**config.mk**
```make
export PLATFORM = asap7
export DESIGN_NAME = selftest_sequencer
export DESIGN_NICKNAME = d
export VERILOG_FILES = /design/src/rtl/selftest_pkg.sv /design/src/rtl/selftest_watchdog.sv /design/src/rtl/selftest_sequencer.sv
export SDC_FILE = /design/constraint.sdc
export NUM_CORES = 1
export LEC_CHECK = 0
export BUFFER_PORTS_ARGS = -buffer_cell BUFx4_ASAP7_75t_R
export CAP_MARGIN = 20
export CORE_MARGIN = 3
export CORE_UTILIZATION = 60
export CORNER = BC
export DETAILED_ROUTE_END_ITERATION = 8
export MAX_ROUTING_LAYER = M5
export PLACE_DENSITY = 0.87
export SLEW_MARGIN = 20
export SYNTH_ARGS = -nofsm -noshare
export SYNTH_HDL_FRONTEND = slang
export SYNTH_SLANG_ARGS = --single-unit
```
**constraint.sdc**
```tcl
# times in ps, capacitances in fF
create_clock -name clk -period 470 [get_ports clk]
set_clock_uncertainty 10 [all_clocks]
set_input_delay 117.5 -clock clk [delete_from_list [all_inputs] [get_ports clk]]
set_output_delay 117.5 -clock clk [all_outputs]
set_load 0.5 [all_outputs]
```
**src/rtl/selftest_pkg.sv**
```systemverilog
// selftest_pkg: shared types and defaults for the unit self-test sequencer.
// IDX_W helper sizes the stage index for any stage count.
package selftest_pkg;

  typedef enum logic [1:0] {
    IDLE,
    RUN,
    GAP,
    DONE
  } st_t;

  localparam int N_STAGES_DEF = 6;
  localparam int TIMEOUT_DEF  = 1000;
  localparam int CNT_W_DEF    = 32;

  function automatic int idx_w(input int n);
    return (n > 1) ? $clog2(n) : 1;
  endfunction

endpackage

```
**src/rtl/selftest_watchdog.sv**
```systemverilog
// selftest_watchdog: per-stage wait counter, saturating at TIMEOUT.
// Only built when SELFTEST_TIMEOUT_EN is defined.
`ifdef SELFTEST_TIMEOUT_EN
module selftest_watchdog
  import selftest_pkg::*;
#(
  parameter int TIMEOUT = TIMEOUT_DEF
) (
  input  logic clk,
  input  logic rst,
  input  logic clear,
  input  logic enable,
  output logic expired
);

  localparam int W = $clog2(TIMEOUT + 1);
  localparam logic [W-1:0] LIM  = W'(TIMEOUT);
  localparam logic [W-1:0] LAST = W'(TIMEOUT - 1);

  logic [W-1:0] cnt;

  // count RUN cycles since the last clear, holding at the limit
  always_ff @(posedge clk) begin
    if (rst || clear) begin
      cnt <= '0;
    end else if (enable && cnt != LIM) begin
      cnt <= cnt + W'(1);
    end
  end

  // the cycle carrying count TIMEOUT-1 is the last one allowed
  assign expired = enable && (cnt >= LAST);

endmodule
`endif

```
**src/rtl/selftest_sequencer.sv**
```systemverilog
// selftest_sequencer: runs each self-test stage in turn, records timeouts.
// SELFTEST_TIMEOUT_EN adds the per-stage watchdog; without it RUN never times out.
module selftest_sequencer
  import selftest_pkg::*;
#(
  parameter int N_STAGES = N_STAGES_DEF,
  parameter int TIMEOUT  = TIMEOUT_DEF,
  parameter int CNT_W    = CNT_W_DEF,
  localparam int IDX_W   = idx_w(N_STAGES)
) (
  input  logic                clk,
  input  logic                rst,
  input  logic                go,
  input  logic [N_STAGES-1:0] stage_finish,
  output logic [N_STAGES-1:0] stage_start,
  output logic [IDX_W-1:0]    cur_stage,
  output logic                busy,
  output logic                done,
  output logic                pass,
  output logic [N_STAGES-1:0] fail_mask,
  output logic [CNT_W-1:0]    run_cycles
);

  localparam logic [IDX_W-1:0]    LAST = IDX_W'(N_STAGES - 1);
  localparam logic [N_STAGES-1:0] ONE  = N_STAGES'(1);

  st_t                st, st_nx;
  logic [IDX_W-1:0]   cur, cur_nx;
  logic [N_STAGES-1:0] fmask, fmask_nx;
  logic [CNT_W-1:0]   cyc;
  logic               fin;
  logic               expired;
  logic               active;

  assign fin    = stage_finish[cur];
  assign active = (st == RUN) || (st == GAP);

`ifdef SELFTEST_TIMEOUT_EN
  logic wd_clear;
  logic wd_en;

  assign wd_clear = (st_nx == RUN) && (st != RUN);
  assign wd_en    = (st == RUN);

  selftest_watchdog #(
    .TIMEOUT(TIMEOUT)
  ) u_wd (
    .clk    (clk),
    .rst    (rst),
    .clear  (wd_clear),
    .enable (wd_en),
    .expired(expired)
  );
`else
  assign expired = (TIMEOUT < 0);
`endif

  // next state, stage index and timeout record
  always_comb begin
    st_nx    = st;
    cur_nx   = cur;
    fmask_nx = fmask;
    unique case (st)
      IDLE, DONE: begin
        if (go) begin
          st_nx    = RUN;
          cur_nx   = '0;
          fmask_nx = '0;
        end
      end
      RUN: begin
        if (fin) begin
          st_nx = GAP;
        end else if (expired) begin
          st_nx       = GAP;
          fmask_nx[cur] = 1'b1;
        end
      end
      GAP: begin
        if (cur == LAST) begin
          st_nx = DONE;
        end else begin
          st_nx  = RUN;
          cur_nx = cur + IDX_W'(1);
        end
      end
      default: st_nx = IDLE;
    endcase
  end

  // state and registered outputs
  always_ff @(posedge clk) begin
    if (rst) begin
      st          <= IDLE;
      cur         <= '0;
      fmask       <= '0;
      stage_start <= '0;
      busy        <= 1'b0;
      done        <= 1'b0;
      pass        <= 1'b0;
    end else begin
      st          <= st_nx;
      cur         <= cur_nx;
      fmask       <= fmask_nx;
      stage_start <= (st_nx == RUN) ? (ONE << cur_nx) : '0;
      busy        <= (st_nx == RUN) || (st_nx == GAP);
      done        <= (st_nx == DONE);
      pass        <= (st_nx == DONE) && ~|fmask_nx;
    end
  end

  // busy-cycle counter, cleared on a new run, saturating
  always_ff @(posedge clk) begin
    if (rst) begin
      cyc <= '0;
    end else if ((st == IDLE || st == DONE) && go) begin
      cyc <= '0;
    end else if (active && ~&cyc) begin
      cyc <= cyc + CNT_W'(1);
    end
  end

  assign cur_stage  = cur;
  assign fail_mask  = fmask;
  assign run_cycles = cyc;

endmodule

```
======== After elaboration in Yosys (flattened, before gate mapping) ========
Cells that the tools add are included.
word-level totals
  bits in registers ....................... 52
  bits of input ports ..................... 9
operators by class
  magnitude comparators ................... 1
  shift operators ......................... 1
  equal/unequal tests ..................... 7
  bitwise operators ....................... 1
  mux-type cells .......................... 11
  add/sub/neg operators ................... 2
  reductions and logical operators ........ 14
operators with widths
  kind                     number
  $add A32 B1 Y32 const B  1
  $reduce_and A32 Y1       1
  $mux W6                  2
  $eq A2 B2 Y1 const B     4
  $mux W2                  3
  $mux W3                  2
  $pmux W2 S3              1
  $pmux W3 S2              1
  $reduce_or A2 Y1         3
  $reduce_or A6 Y1         1
  $shl A1 B3 Y6 const A    1
  $eq A2 B1 Y1 const B     2
  $lt A3 B4 Y1 const B     1
  $add A3 B1 Y3 const B    1
  $bmux W1 S3              1
  $eq A3 B3 Y1 const B     1
  $logic_and A1 B1 Y1      3
  $logic_or A1 B1 Y1       3
  $logic_not A1 Y1         2
  $logic_not A2 Y1         1
  $mux W1                  1
  $not A1 Y1               1

======== Longest topological paths before layout ========
  depth after elaboration ................. 7
  depth in mapped cells ................... 8
  gate-level depth less buffers ........... 5

======== Worst setup path before layout ========
No wires, ideal clock.
  path kind ............................... input -> register
  start point ............................. input stage_finish[1]
  end point ............................... register stage_start[0]
  setup slack ............................. 226.0 ps
  stages on the path ...................... 5
  required time ........................... 444.7 ps
  library setup time ...................... 15.3 ps
  arrival ................................. 218.7 ps
  cell sequence ........................... AND2x2 > AO211x2 > AO32x1 > AOI211x1 > AND4x1
between the ends
  cells in the longest elaborated chain, start to end .. 7
ends and longest elaborated chain
  element                        RTL line                   text
  start, declared                selftest_sequencer.sv:14   input logic [N_STAGES-1:0] stage_finish,
  $bmux W1 S3                    selftest_sequencer.sv:35   assign fin = stage_finish[cur];
  $mux W1 (not written as such)  selftest_sequencer.sv:35
  $mux W2                        selftest_sequencer.sv:72   if (fin) begin
  $pmux W2 S3                    selftest_sequencer.sv:63   unique case (st)
  $eq A2 B1 Y1                   selftest_sequencer.sv:105  stage_start <= (st_nx == RUN) ? (ONE << cur_nx) : '0;
  $not A1 Y1 (no line)           --
  $reduce_or A2 Y1 (no line)     --
  end signal, assigned           selftest_sequencer.sv:105
  end, declared                  selftest_sequencer.sv:15   output logic [N_STAGES-1:0] stage_start,
No other way between the ends. The select of a mux whose other input is x is not followed.
A chain may end at the register's enable or synchronous reset.

======== Worst setup path in the final report ========
  start point ............................. register cyc[3], in the netlist run_cycles[3]
  end point ............................... register cyc[19], in the netlist run_cycles[19]
between the ends
  cells in the longest elaborated chain, start to end .. 3
ends and longest elaborated chain
  element                                                                  RTL line                   text
  start, declared                                                          selftest_sequencer.sv:30   logic [CNT_W-1:0] cyc;
  start signal, assigned                                                   selftest_sequencer.sv:119  cyc <= cyc + CNT_W'(1);
  parallel branches: the longest is 3 deep, another holds $add A32 B1 Y32  --
Parallel ways; which one is timed is not known.

==> summary.txt <==
Pwr
  – Leak Pwr: 28.7 nW
  – P per Cell Area: 6090 mW/mm²
  – Max VDD drop: 1.95 mV

Cells and area
  – Nets: 363
  – Multi-input logic area: 19.6 µm²
  – Layout cell share with drive strength beyond 1: 0.359
  – Filler Cell Count: 320
  – Synthesis-to-layout area growth: 17.3%
  – Diode count: 0
  – Flip-flop and latch area: 15.2 µm²
  – Final Util: 0.753

Route
  – DR vias/cell: 6.83
  – Via count: 2,801
  – Final ANT Viol Nets: 0
  – Wl on M2: 278 µm
  – 1st-iter DRT viols: 80
  – Drt pass-1 iters: 4
  – Residual DRC: 0
  – M4 wire len: 120 µm
  – Top sig layer: M5
  – Wire per inst: 1.98 µm
  – Final WL: 811 µm
  – M3 routed WL: 383 µm

Clock network
  – Postcts setup bufs: 0
  – CTS Hold Bufs: 0
  – Clock tree root driver cell: BUFx2
  – Clock Pin Slew Worst Setup and Hold Paths: 33 ps
  – Post-CTS sizing: 0
  – TritonCTS clock tree: built
  – Worst-Skew Late Latency: 43 ps
  – Inserted Clock Buffers: 5
  – Clock tree sinks: 52
  – Max clock buf depth: 2
  – CTS HTree Levels: 2

Logic synthesis
  – Area share of the largest cell type after synthesis: 0.391
  – Synth Net Count: 314
  – Synth Cell Area: 38.8 µm²
  – Count leader, synth: INVx1
  – Mapped Cells: 305
  – Post-synthesis sequential area ratio: 0.391
  – XOR/XNOR Fraction of Synth Area: 0.0165
  – Top_reg_cell synth: DFFHQNx1
  – Compound-Gate Fraction of Synth Area: 0.236
  – Total number of yosys warnings: 1
  – Simple-gate share of the synthesized area: 0.250
  – Seq cells post-synth: 52
  – Number of library cell types mapped by synthesis: 34
  – Post-Syn Area per Cell: 0.127 µm²
  – Synth top cells by count: INVx1 (58), DFFHQNx1 (52), AND2x2 (19)
  – Fraction of registers with async set/reset: 0
  – Largest family of logic cells by synthesized area: simple AND/OR/NAND/NOR gates
  – Cell taking the most area after synthesis: DFFHQNx1
  – Post-synthesis adder-cell area fraction: 0.00338
  – Synth top area cells: DFFHQNx1 (39%), INVx1 (6.5%), OAI21x1 (4.5%)

Run status
  – Status: finished clean

Floorplanning
  – Initial Utilization: 0.642
  – Row cnt: 28
  – Top Ports: 59
  – Core area: 60.4 µm²
  – DIE AREA: 197 µm²
  – Die Wd: 14.0 µm
  – Die height: 14.0 µm

Critical path
  – Crit end category: flop
  – Buffers plus inverters on the worst setup path: 0
  – Crit-path most repeated cell: OR5x1
  – Req. time, crit path: 493 ps
  – Worst stage delay on the critical path: 72 ps
  – Crit path cell chain: OR5x1 > OR4x1 > NOR3x1 > OR5x1 > AND3x1
  – CP Launch Type: flop
  – Critical path's slowest cell: NOR3x1
  – Top Family by Delay on Critical Path: simple AND/OR/NAND/NOR gates
  – Crit path kind: flop to flop
  – Worst endpoint data arrival time: 328 ps
  – Crit-path max FO: 24

STA
  – Setup TNS: 0 ps
  – Final Critical Period: 305 ps
  – Tcrit/Tclk final: 0.649
  – Worst Slack Setup Final: 165 ps
  – Unrepaired setup endpoints after global routing: false
  – Final setup fails: 0
  – Worst Tran Pin Value: 153 ps
  – Max transition margin: 0.522
  – Max Slew Vio Count: 0
  – Final Hold Viols: 0
  – Highest Clock Rate: 3280 MHz

Min path
  – Tightest Hold Check Type: flop to flop

Placement
  – Setup WS pre-CTS: 171 ps
  – Hpwl dp: 649 µm
  – GP Congestion: 0.599
  – Buffers added on ports: 58

Global route
  – First-pass GRT wire length: 1270 µm
  – Largest net degree at the start of global routing: 32
  – Grt ovf: 0
  – Overall global routing resource usage: 0.0638
  – Vias in the first global route: 2,510

Job
  – Max-Cap Viols: 0
[where the power goes]
group	switching, mW	internal [mW]	total [mW]
clock network	0.0523	0.0217	0.0740
logic	0.0162	0.0150	0.0313
registers	0.00322	0.169	0.172
[state kept, by name (all words and copies together), names as in the netlist]
signal and flops:
run_cycles 32, fail_mask 6, stage_start 6, cur_stage 3
st 2, busy 1, done 1, pass 1
[path summary, 6_finish.rpt]
check	from	endpoint	slack [ps]	depth (start not counted)
min	run_cycles[31]	run_cycles[31]	30	1
max reg2reg	run_cycles[3]	run_cycles[19]	165	5
min reg2reg	run_cycles[31]	run_cycles[31]	30	1
max	run_cycles[3]	run_cycles[19]	165	5
[cell usage in the layout (no fill, tap or decap), types with 4 or more instances in the layout]
master | netlist | layout
INVx1 | 58 | 58
BUFx4 | 0 | 58
DFFHQNx1 | 52 | 52
AND2x2 | 19 | 19
OR3x1 | 18 | 18
OAI21x1 | 15 | 15
AND3x1 | 15 | 15
OA21x2 | 13 | 13
OR4x1 | 13 | 13
AO21x1 | 11 | 11
OA211x2 | 11 | 11
AND4x1 | 8 | 8
NOR2x1 | 7 | 7
AOI21x1 | 7 | 7
OR5x1 | 7 | 7
BUFx2 | 10 | 5
OR2x2 | 4 | 4
NOR3x1 | 4 | 4
[cell families after synthesis]
logic type | Yosys count
fa+ha+maj | 1
flops | 52
buf+inv | 74
compound gates | 73
xor+xnor | 4
simple gates | 101
[per-layer routing]
metal | GRT usage | vias up
M7 | - | -
M6 | - | 0
M5 | 0.0106 | 0
M4 | 0.0328 | 40
M3 | 0.0956 | 181
M2 | 0.0999 | 1432
M1 | - | 1148
[through the flow]
step	total power, mW	std cells	cell area (µm²)	hold slack (ps)
3_3_place_gp	0.209	403	44.9	28.2
4_1_cts	0.278	410	45.5	29.2
3_5_place_dp	0.210	403	44.9	27.9
5_1_grt	0.285	410	45.5	31.8
2_1_floorplan	0.204	305	38.8	26.3
6_report	0.277	410	45.5	30.0
[worst register-to-register path, stage by stage (launching register included)]
cell	delay (ps)
DFFHQNx1	52
OR5x1	49
OR4x1	48
NOR3x1	72
OR5x1	45
AND3x1	19
[cell type report]
cell class,count,area share
tap,56,0.0359
multi-input combinational,179,0.432
clock buffer,6,0.0106
sequential,52,0.333
timing repair buffer,58,0.130
inverter,58,0.0558
clock inverter,1,0.00224
(Power assumes the default switching activity.)
